<file path="src/rtl/fetch_unit.sv">
`default_nettype none
// ============================================================================
// Module   : fetch_unit
// Purpose  : Instruction fetch / PC sequencing driven by four-phase clock
//            levels. Optional phase-order checking via FETCH_SEQ_CHECK_EN.
// Revision : 1.0
// ============================================================================
module fetch_unit #(
    parameter int         PC_W   = 8,
    parameter int         IR_W   = 15,
    parameter logic [3:0] HLT_OP = 4'hF
) (
    input  logic            CLK,
    input  logic            RESET,
    input  logic            CLK_FT,
    input  logic            CLK_DC,
    input  logic            CLK_EX,
    input  logic            CLK_WB,
    input  logic [IR_W-1:0] ROM_DATA,
    input  logic            BR_TAKEN,
    input  logic [PC_W-1:0] BR_ADDR,
    output logic [PC_W-1:0] ROM_ADDR,
    output logic [PC_W-1:0] PC,
    output logic [IR_W-1:0] IR,
    output logic            IR_VALID,
    output logic            STB_DC,
    output logic            STB_EX,
    output logic            STB_WB,
    output logic            HALTED,
    output logic            SEQ_ERR
);

    typedef enum logic [2:0] {
        S_FT   = 3'd0,
        S_DC   = 3'd1,
        S_EX   = 3'd2,
        S_WB   = 3'd3,
        S_HALT = 3'd4
    } state_t;

    state_t          r_state;
    logic [3:0]      r_prev;
    logic [PC_W-1:0] r_pc;
    logic [IR_W-1:0] r_ir;
    logic            r_ir_valid;
    logic            r_stb_dc;
    logic            r_stb_ex;
    logic            r_stb_wb;
    logic            r_halted;

    logic [3:0]      w_phase;
    logic [3:0]      w_edge;
    logic [3:0]      w_expect;
    logic            w_accept;
    logic [3:0]      w_opcode;

    assign w_phase  = {CLK_WB, CLK_EX, CLK_DC, CLK_FT};
    assign w_edge   = w_phase & ~r_prev;
    assign w_opcode = r_ir[IR_W-1 -: 4];

    // One-hot mask of the phase edge the sequencer is waiting for.
    always_comb begin
        w_expect = 4'b0000;
        case (r_state)
            S_FT:    w_expect = 4'b0001;
            S_DC:    w_expect = 4'b0010;
            S_EX:    w_expect = 4'b0100;
            S_WB:    w_expect = 4'b1000;
            default: w_expect = 4'b0000;
        endcase
    end

    assign w_accept = |(w_edge & w_expect);

`ifdef FETCH_SEQ_CHECK_EN
    logic r_seq_err;
    logic w_ooo;
    assign w_ooo   = (r_state != S_HALT) && (|(w_edge & ~w_expect));
    assign SEQ_ERR = r_seq_err;
`else
    assign SEQ_ERR = 1'b0;
`endif

    always_ff @(posedge CLK or posedge RESET) begin
        if (RESET) begin
            r_state    <= S_FT;
            r_prev     <= 4'b0000;
            r_pc       <= '0;
            r_ir       <= '0;
            r_ir_valid <= 1'b0;
            r_stb_dc   <= 1'b0;
            r_stb_ex   <= 1'b0;
            r_stb_wb   <= 1'b0;
            r_halted   <= 1'b0;
`ifdef FETCH_SEQ_CHECK_EN
            r_seq_err  <= 1'b0;
`endif
        end else begin
            r_prev   <= w_phase;
            r_stb_dc <= 1'b0;
            r_stb_ex <= 1'b0;
            r_stb_wb <= 1'b0;
`ifdef FETCH_SEQ_CHECK_EN
            if (w_ooo) begin
                r_seq_err <= 1'b1;
            end
`endif
            if (w_accept) begin
                case (r_state)
                    S_FT: begin
                        r_ir       <= ROM_DATA;
                        r_ir_valid <= 1'b1;
                        r_state    <= S_DC;
                    end
                    S_DC: begin
                        r_stb_dc <= 1'b1;
                        r_state  <= S_EX;
                    end
                    S_EX: begin
                        r_stb_ex <= 1'b1;
                        r_state  <= S_WB;
                    end
                    S_WB: begin
                        r_stb_wb <= 1'b1;
                        // Halt outranks a simultaneous taken branch.
                        if (w_opcode == HLT_OP) begin
                            r_halted <= 1'b1;
                            r_state  <= S_HALT;
                        end else if (BR_TAKEN) begin
                            r_pc    <= BR_ADDR;
                            r_state <= S_FT;
                        end else begin
                            r_pc    <= r_pc + PC_W'(1);
                            r_state <= S_FT;
                        end
                    end
                    default: r_state <= S_HALT;
                endcase
            end
        end
    end

    assign ROM_ADDR = r_pc;
    assign PC       = r_pc;
    assign IR       = r_ir;
    assign IR_VALID = r_ir_valid;
    assign STB_DC   = r_stb_dc;
    assign STB_EX   = r_stb_ex;
    assign STB_WB   = r_stb_wb;
    assign HALTED   = r_halted;

endmodule
`default_nettype wire

</file>
<file path="config.mk">
export PLATFORM = asap7
export DESIGN_NAME = fetch_unit
export DESIGN_NICKNAME = d
export VERILOG_FILES = /design/src/rtl/fetch_unit.sv
export SDC_FILE = /design/constraint.sdc
export NUM_CORES = 1
export LEC_CHECK = 0
export ABC_CLOCK_PERIOD_IN_PS = 410
export BUFFER_PORTS_ARGS = -buffer_cell BUFx3_ASAP7_75t_R
export CAP_MARGIN = 20
export CORE_MARGIN = 1
export CORE_UTILIZATION = 40
export CORNER = TC
export CTS_CLUSTER_DIAMETER = 10
export DETAILED_ROUTE_END_ITERATION = 10
export PLACE_DENSITY = 0.68
export SETUP_SLACK_MARGIN = 2.0
export SLEW_MARGIN = 20
export SYNTH_ARGS = -nofsm -noshare
export SYNTH_HDL_FRONTEND = slang
export SYNTH_SLANG_ARGS = --single-unit
</file>
<file path="constraint.sdc">
# times in ps, capacitances in fF
create_clock -name CLK -period 410 [get_ports CLK]
set_clock_uncertainty 20 [all_clocks]
set_input_delay 20.5 -clock CLK [delete_from_list [all_inputs] [get_ports CLK]]
set_output_delay 20.5 -clock CLK [all_outputs]
set_load 2 [all_outputs]
</file>
# [Word level (Yosys, flattened, before mapping)]
# Cells that the tools add are included.
[word_totals] register_bits=35 output_inout_bits=37
[classes] n_addsub=1 n_eq_ne=4 mux=10 n_bitwise=4 n_reduce_logical=5
[op_table] operator="one-hot mux 4 bit (4 select lines)" count=1
[op_table] operator="one-hot mux 3 bit (4 select lines)" count=1
[op_table] operator="adder 8 x 1 -> 8 bit, second input constant" count=1
[op_table] operator="AND 4 bit" count=2
[op_table] operator="2-to-1 mux 8 bit" count=1
[op_table] operator="equality test 3 x 2 -> 1 bit, second input constant" count=2
[op_table] operator="2-to-1 mux 1 bit" count=6
[op_table] operator="AND reduction 3 bit" count=2
[op_table] operator="equality test 4 bit, second input constant" count=1
[op_table] operator="inverter 4 bit" count=1
[op_table] operator="OR reduction 4 bit" count=1
[op_table] operator="equality test 3 x 1 -> 1 bit, second input constant" count=1
[op_table] operator="zero test 3 bit" count=1
[op_table] operator="2-to-1 mux 3 bit" count=1
[op_table] operator="AND reduction 2 bit" count=1
[op_table] operator="inverter 1 bit" count=1

# [Logic depth before layout (Yosys ltp)]
# Gate-level depths: netlist of the first run.
[depth] depth_word=5 depth_mapped=5 ltp_nobuf=4

# [Worst setup path before layout of the first run]
# Ideal clock, no wire load.
[synth_timing] path_kind="register to register" startpoint="register r_ir[14] (netlist: IR[14])" endpoint="register r_pc[1] (netlist: PC[1])" setup_time_ps=21.1 t_arrival_ps=211.2 required_ps=368.9 slack_ps=157.7 stages_incl_launch_ff=6 path_buffers=1 path_cell_list="DFFASRHQNx1 OR4x2 AND5x1 BUFx6f OAI21x1 AO32x2"
[synth_between] elab_chain_cells=3
[synth_rtl] element="from (decl)" line="44" text="logic [IR_W-1:0] r_ir;"
[synth_rtl] element="from (signal assigned)" line="89" text="r_ir <= '0;"
[synth_rtl] element="from (signal assigned)" line="111" text="r_ir <= ROM_DATA;"
[synth_rtl] element="equality test 4 bit" line="126" text="if (w_opcode == HLT_OP) begin"
[synth_rtl] element="inverter 1 bit (no source line)"
[synth_rtl] element="AND reduction 3 bit (no source line)"
[synth_rtl] element="to (signal assigned)" line="133" text="r_pc <= r_pc + PC_W'(1);"
[synth_rtl] element="to (decl)" line="43" text="logic [PC_W-1:0] r_pc;"
# Every way passes these cells.
# A chain may end at the register's enable or synchronous reset.

# [Worst setup path in the final report of the first run]
[layout_timing] startpoint="register r_state[1]" endpoint="register r_pc[7] (netlist: PC[7])"
[layout_between] elab_chain_cells=5
[layout_rtl] element="from (decl)" line="41" text="state_t r_state;"
[layout_rtl] element="from (signal assigned)" line="86" text="r_state <= S_FT;"
[layout_rtl] element="from (signal assigned)" line="113" text="r_state <= S_DC;"
[layout_rtl] element="from (signal assigned)" line="117" text="r_state <= S_EX;"
[layout_rtl] element="equality test 3 x 2 -> 1 bit, or another cell as far along" line="64, 109"
[layout_rtl] element="one-hot mux 4 bit (4 select lines)" line="64" text="case (r_state)"
[layout_rtl] element="AND 4 bit" line="73" text="assign w_accept = |(w_edge & w_expect);"
[layout_rtl] element="OR reduction 4 bit" line="73"
[layout_rtl] element="AND reduction 3 bit (no source line) *"
# Every way passes the cells marked *; elsewhere a longest branch is shown, timed or not.

==> impl_summary.md, run 1 <==
Clocking
The number of gates resized after CTS was 0. The CTS buffer count is 5. The number of setup buffers added after CTS is 0. The clock tree from TritonCTS is built. The post-cts hold buffer count is 80.

The H-tree was split into 2 levels. No sink is reached through more buffers than the 2 on the longest clock path. The clock reaches the later pin of the worst-skew pair after 54 ps. The CTS sink count is 35.

The master cell of the clock root buffer is BUFx2. The clock edge transition at the registers on the reported setup and hold paths is 34 ps.

Floorplanning
In this run the core area contains 29 standard-cell rows. The die is 10.0 microns wide. The y dimension of the die is 10.0 microns. The initial standard-cell utilization of the core is 41.2%. The core footprint is 62.2 sq um. The die area is 100 sq um. Pin placement for this block handled 67 I/O pins.

STA
The final hold violation count is 0. The worst path uses 75.2% of the clock period. The clock period minus final worst setup slack is 308 ps. At the pin with the least slew margin, the transition time is 127 ps. Setup violations remaining at the end of the flow were counted as 0. Setup repair after global routing left no endpoint under its margin.

The post-layout worst setup margin is 102 ps. The relative slew slack is 60.2%. Summed over all failing endpoints, the final setup total negative slack is 0 ps.

The number of max-slew violations in the final report is 0. The peak clock frequency supported by timing is 3.24 GHz.

Synthesis
The area fraction in and, or, nand and nor cells after synthesis is 18.1%. The parity-gate share of the synthesized area counting xor and xnor cells is 0%. Summing the areas of all compound-gate instances in the mapped netlist gives 19.3% of the synthesized area. The share of async-settable or async-resettable flops after synthesis is 100%. The number of warning messages in the yosys log is 1. After synthesis the netlist holds a flip-flop and latch count of 35. The primary flip-flop cell chosen by synthesis mapping is DFFASRHQNx1.

The count of distinct cell types in the synthesized netlist is 31. The adder-cell share of the synthesized area is 0%. After synthesis, the largest family of logic cells by area is compound AO/OA/AOI/OAI gates. The sequential fraction of the synthesis area is 51.9%. The instance count of the mapped netlist is 176. A synthesized cell averages 0.145 sq um. The netlist area before placement is 25.6 sq um.

Route
The final route contains 2161 vias. For this run, design rule violations remaining after detail routing come to 0. The average wire per cell in the routed design is 1.33 microns.

The detail route stage leaves a number of antenna-violating nets equal to 0. In the routed layout, each cell is associated on average with a via count of 5.30. The M2 wire length is 195 microns. After the first detailed-routing iteration, the DRC count stood at 47. The routed wire length is 541 microns. Summed over all nets, wire length on M3 after detailed routing comes to 271 microns. The total length of routed M4 wires is 51 microns. The first-pass detailed-route iteration total is 3.

Cells and area
The area overhead of the layout relative to synthesis is 55.7%. The repair_antennas step left the layout with diodes totalling 0. In the final layout, the share of cells above drive strength 1 is 58.9%. In the final design database the tool counted 379 nets. Counting the fill cells in the layout gives 354.

Setup path
The worst register-to-register path has a setup slack of 102 ps. Traced cell by cell, the critical path runs through INVx1, AND5x1, OAI21x1, AO32x2, BUFx2. The slowest stage of the critical path is the AND5x1 cell. The startpoint identified for the worst register-to-register timing path is r_state[1]$_DFFE_PP0P_. Together, buffers and inverters on the worst path number 2. The maximum single-stage delay on the critical path is 95 ps. The first element of the critical path is r_state[1]$_DFFE_PP0P_. The largest fanout on the critical path is 11. The category of the critical setup timing path is reg -> reg.

The critical path capture point type is a register. At the worst endpoint, the required time is 441 ps. The arrival time of data at the critical path endpoint is 340 ps. Grouping stages by cell kind, the critical path spends the most delay in simple AND/OR/NAND/NOR gates. The worst setup path is launched from a register.

Worst hold path
The min-delay analysis places its worst path in the category in -> reg. The startpoint of the most critical hold path is BR_ADDR[0].

GRT
The via count of the first global-routing pass was 2181. The total overflow left after global routing is 0. The first global-routing pass estimated 917 microns of wire. The largest net degree at the start of global routing is 36. The total routing resource utilization after global routing is 7.05%.

Power
The areal power density over the cells is 13300 mW/mm^2. IR analysis of the VDD net gives a maximum drop of 2.52 mV. Power comes to 0.530 mW. The cell leakage power is 28.8 nW.

Placed design
OpenSTA, run right after detailed placement, puts the worst setup slack at 120 ps. The HPWL after detailed placement is 371 microns. The final weighted congestion of routability-driven global placement is 0.536. The count of buffers added on input and output ports is 65.

Flow run
The max-capacitance violation count is 0.

Status
The run finished with clean final reports.
==> state kept, by name (all words and copies together), names as in the netlist <==
register and flops:
r_state 3, r_prev 4, PC 8, IR 15
STB_WB 1, HALTED 1, STB_EX 1, STB_DC 1
IR_VALID 1
==> stage by stage <==
step	hold slack (ps)	instance area [sq um]	instances	util, %
6_report	2.81	39.8	408	64.1
5_1_grt	0.277	39.8	408	64.1
4_1_cts	0.882	39.8	408	64.1
3_5_place_dp	5.60	33.4	320	53.8
3_3_place_gp	5.55	33.4	320	53.8
2_1_floorplan	-9.88	27.1	210	-
==> where the power goes <==
part	switching, mW	leakage [nW]	internal (mW)	total [mW]
logic	0.124	22.0	0.170	0.293
clock network	0.0364	0.597	0.0156	0.0520
registers	0.0306	6.20	0.154	0.184
==> layer usage <==
| metal | share of wire [%] | vias up | global-route usage (%) |
|---|---|---|---|
| M7 | 0 | - | 0 |
| M6 | 0 | 0 | 0 |
| M5 | 4.1 | 0 | 2.31 |
| M4 | 9.4 | 39 | 3.08 |
| M3 | 50 | 124 | 14.5 |
| M2 | 36 | 1122 | 14.4 |
| M1 | - | 876 | - |
==> area by class of cell <==
class,instances,area [sq um],area share (%)
clock buffer,5,0.365,0.915
timing repair buffer,146,11.6,29.1
multi-input combinational,90,9.56,24.0
tap,58,1.69,4.24
clock inverter,3,0.233,0.585
tie,36,1.57,3.95
inverter,35,1.55,3.88
sequential,35,13.3,33.3
==> synth_stat cells, types with 2 or more instances <==
cell type	number	share of area, %
DFFASRHQNx1	35	52
INVx1	34	5.8
OR2x2	18	6.2
OA21x2	17	6.8
BUFx2	11	3.1
AND2x2	6	2.1
NOR2x1	6	2.1
OAI21x1	6	2.7
AO21x1	5	1.7
AO32x2	5	2.6
AND3x1	4	1.4
AND5x1	3	1.4
AO32x1	3	1.4
NAND2x1	3	1.0
AO22x1	2	1.0
AOI21x1	2	0.91
BUFx3	2	0.68
==> tightest hold or removal path, stage by stage <==
cell and delay, ps:
BUFx2 15, BUFx3 16, OA21x2 22, OA21x2 22
==> cells by family after synthesis <==
kind of cell / Yosys count
compound gates: 43
other cells: 2
flops: 35
simple gates: 47
buf+inv: 49
==> worst paths after layout <==
kind                                         to  cells past startpoint
min reg2reg                    STB_DC$_DFF_PP0_                      1
min in group asynchronous  IR_VALID$_DFFE_PP0P_                      5
max in group asynchronous    IR[12]$_DFFE_PP0P_                      5
max reg2reg                   PC[7]$_DFFE_PP0P_                      5
min                           PC[0]$_DFFE_PP0P_                      4
max                           PC[7]$_DFFE_PP0P_                      5
==> cell usage in the layout, fill, tap and decap left out, drive strengths merged <==
master	n
NOR3	1
AO21	5
OR4	1
OR2	18
OR5	1
OA31	1
AND3	4
AO22	2
BUF	151
AO32	8
AND2	6
OAI21	6
AO31	1
NOR2	6
NAND2	3
AND5	4
TIELO	1
AND4	1
INV	38
DFFASRHQN	35
OA211	1
OR3	1
TIEHI	35
OA21	17
AOI21	2
NAND3	1
No activity file was read; power rests on OpenSTA's default activity.
==> inputs of run 2 (changes only) <==
Settings changed: ABC_AREA set to 1, ABC_CLOCK_PERIOD_IN_PS 410 to 310.
Clock period 410 ps to 310 ps, I/O delays scaled along.
==> impl_summary.md, run 2 <==
Setup path
The worst setup path is launched from a register. The largest fanout on the critical path is 5. The maximum single-stage delay on the critical path is 82 ps. The cell repeated most along the worst path is NOR2x1. The buffering stage count on the worst path with inverters included is 2. Among cell families on the critical path, the largest total delay comes from simple AND/OR/NAND/NOR gates. Measured in cells, the most critical reg-to-reg path has a length of 8. The slowest stage cell on the critical path is DFFASRHQNx1. The critical path goes through NOR2x1, NAND2x1, NOR2x1, NOR2x1, AOI21x1, BUFx2, AOI21x1, BUFx2. Data arrives at the worst endpoint at 314 ps.

The category of the critical setup timing path is reg -> reg. The setup check on the worst reg-to-reg path leaves a slack of 15 ps. The startpoint identified for the worst register-to-register timing path is PC[0]$_DFFE_PP0P_. The critical path capture point type is a register. In this run the critical register-to-register path is captured at PC[4]$_DFFE_PP0P_. The data required time at the worst endpoint is 329 ps.

GRT
The wire length of the first global-routing pass is 945 microns. Global routing consumed, over all layers together, 7.21% of the routing resources. The total overflow left after global routing is 0. The via count of the first global-routing pass is 2212. The largest net degree at the start of global routing is 36.

Route
Once detail routing completed, the nets flagged for antenna violations numbered 0. Dividing the detail-routed wire length by the instance count gives 1.32 microns. The count of vias placed by the detailed router is 2203. The violation count after the first detailed-routing iteration is 14. The M2 wire length is 210 microns. In the routed layout, each cell is associated on average with a via count of 5.05. The first detailed-routing pass took 3 iterations. After detailed routing, the number of remaining DRC violations is 0. The wire length on M3 is 267 microns.

The total length of routed M4 wires is 73 microns. The routed wire length is 574 microns.

STA
The number of max-slew violations in the final report is 0. The worst hold slack across all endpoints is 5.06 ps. The final hold violation count is 0. The clock period minus final worst setup slack is 295 ps. The peak clock frequency supported by timing is 3.39 GHz. The post-layout worst setup margin is 14.8 ps. Setup violations remaining at the end of the flow were counted as 0. The worst pin sits at a relative slew slack of 65.5%.

At the pin with the least slew margin, the transition time is 110 ps. Setup repair after global routing left no endpoint under its margin. The share of the cycle needed by the critical path after routing is 95.2%.

The setup TNS after final layout is 0 ps.

Synthesis
The average footprint of a synthesized cell is 0.141 sq um. After synthesis, the share of flip-flops with an asynchronous set or reset is 100%. The top cell type's share of synthesized area is 49.1%. Summing the areas of all compound-gate instances in the mapped netlist gives 15.6% of the synthesized area. The sequential fraction of the synthesis area is 49.1%. For this run, the number of Yosys warnings is 1. The area fraction in and, or, nand and nor cells after synthesis is 22.5%. The biggest area contributor in the post-synthesis netlist is DFFASRHQNx1. After synthesis the netlist holds a flip-flop and latch count of 35. The cell count after synthesis came out at 191. The primary flip-flop cell chosen by synthesis mapping is DFFASRHQNx1. The cell with the most instances after synthesis is DFFASRHQNx1.

Ranked by total cell area, the synthesized netlist is headed by DFFASRHQNx1 49%, AND2x2 6.8%, AO21x1 6.2%. Of the total synthesized cell area, the portion taken by full adders, half adders and majority gates is 0%. By count the netlist is led by 35 x DFFASRHQNx1, 32 x INVx1, 21 x AND2x2, 19 x AO21x1, 13 x NOR2x1.

The synthesized netlist devotes 1.78% of its cell area to XOR and XNOR gates. The synthesized netlist contains 28 unique library cells. After synthesis, the largest family of logic cells by area is simple AND/OR/NAND/NOR gates.

After synthesis the cells add up to 27.0 sq um.

Cells and area
Leaving out fill and tap cells, the most frequent cell in the layout is BUFx2. 0 antenna diodes ended up in the layout. The number of flip-flops under the largest register name is 15. Relative to the synthesized area, the layout overhead comes to 56.7%. The final cell count without fillers is 436. In the final layout, the share of cells above drive strength 1 is 54.0%.

The utilization after layout is 64.1%. The total number of nets in the final design is 406. The top cell types in the final layout, fill and taps aside, are 95 x BUFx2, 67 x BUFx3, 35 x DFFASRHQNx1, 35 x TIEHIx1, 32 x INVx1.

Status
The flow ran to the end, and the final reports show no timing, DRC or antenna violations.

Clocking
The clock tree from TritonCTS is built. The clock passes through at most 2 buffers. Clock-pin slew was measured on the worst setup and hold paths at 31 ps. The CTS buffer count is 5. The number of buffers inserted by post-CTS setup repair is 0. Hold repair after CTS inserted 90 buffers. The CTS sink count is 35.

The number of levels in the clock H-tree is 2. The master cell of the clock root buffer is BUFx2. The worst-skew pair later-pin latency is 52 ps. Post-CTS repair changed the size of 0 cells.

Floorplanning
The die is 10.2 microns tall. The initial standard-cell utilization of the core is 40.9%. The die area is 104 sq um. The number of top-level pins is 67. After floorplanning, the core was divided into 30 placement rows.

The horizontal die dimension is 10.2 microns. In this run the standard cell core region covers 66.0 sq um.

Power
The internal power of the cells is 0.142 mW. The cell leakage power is 39.5 nW. The sequential power share is 40.6%. The clock network fraction of total power is 42.0%. In this run the power spent charging and discharging nets is 0.0587 mW. Dividing total power by cell area gives a power density of 4750 mW/mm^2. Net switching is 29.2% of the power. The power share of the combinational group is 17.4%. The maximum resistive drop on vdd is 1.65 mV.

Placed design
The final weighted congestion of routability-driven global placement is 0.569. The number of instances in the placed design is 339. The HPWL after detailed placement is 389 microns. Port buffering added 65 buffers.

The worst slack after detailed placement is 44.6 ps.

Worst hold path
The class of the tightest hold or removal check is in -> reg. The startpoint identified for the worst hold timing path is BR_TAKEN. For hold timing, the worst endpoint is PC[5]$_DFFE_PP0P_. The worst hold path was traced through 5 stages.

Flow run
The tool flagged a number of max-cap violations equal to 0.
-- run 2: power groups by stage --
stage	Sequential, mW	Combinational (mW)	Clock, mW
2_1_floorplan	0.0846	0.0104	0
3_5_place_dp	0.0846	0.0202	0
5_1_grt	0.0816	0.0367	0.0891
4_1_cts	0.0816	0.0346	0.0857
3_3_place_gp	0.0846	0.0202	0
6_report	0.0816	0.0351	0.0844
-- run 2: area by class of cell --
class / instances / area [sq um]
timing repair buffer: 157 / 12.4
tie: 36 / 1.57
multi-input combinational: 104 / 10.8
inverter: 37 / 1.79
tap: 60 / 1.75
clock buffer: 7 / 0.744
sequential: 35 / 13.3
fill: 387 / 23.7
-- run 2: per-stage QoR --
| step | total power, mW | cell area, sq um |
|---|---|---|
| 2_1_floorplan | 0.0950 | 28.5 |
| 5_1_grt | 0.207 | 42.3 |
| 4_1_cts | 0.202 | 42.3 |
| 3_5_place_dp | 0.105 | 35.0 |
| 6_report | 0.201 | 42.3 |
| 3_3_place_gp | 0.105 | 35.0 |
-- run 2: routing by layer --
metal | part of all wire (%) | vias to the layer above | GRT usage [%]
M2 | 37 | 1165 | 14.7
M5 | 3.8 | 0 | 1.88
M3 | 47 | 113 | 14.1
M7 | 0 | - | 0
M6 | 0 | 0 | 0
M4 | 13 | 25 | 4.73
M1 | - | 900 | -
-- run 2: worst max path at each step --
stage,from,end,cells after the start
2_1_floorplan,r_state[2]$_DFFE_PP0P_,PC[1]$_DFFE_PP0P_,7
3_3_place_gp,r_state[0]$_DFFE_PP0P_,PC[4]$_DFFE_PP0P_,7
3_5_place_dp,r_state[2]$_DFFE_PP0P_,PC[1]$_DFFE_PP0P_,7
4_1_cts,r_state[0]$_DFFE_PP0P_,PC[5]$_DFFE_PP0P_,9
5_1_grt,PC[0]$_DFFE_PP0P_,PC[4]$_DFFE_PP0P_,8
6_report,PC[0]$_DFFE_PP0P_,PC[4]$_DFFE_PP0P_,8
-- run 2: worst register-to-register path: stages (launching register included) --
cell and delay (ps):
DFFASRHQNx1 82, NOR2x1 35, NAND2x1 31, NOR2x1 33
NOR2x1 19, AOI21x1 12, BUFx2 22, AOI21x1 11
BUFx2 20
-- run 2: cell families (layout without fill, tap and decap cells) --
kind of cell	after synthesis	after routing
other	2	36
buffers and inverters	50	201
and+or+nand+nor	60	60
AOI/OAI and AO/OA	41	41
xor gates and xnor gates	3	3
DFF	35	35
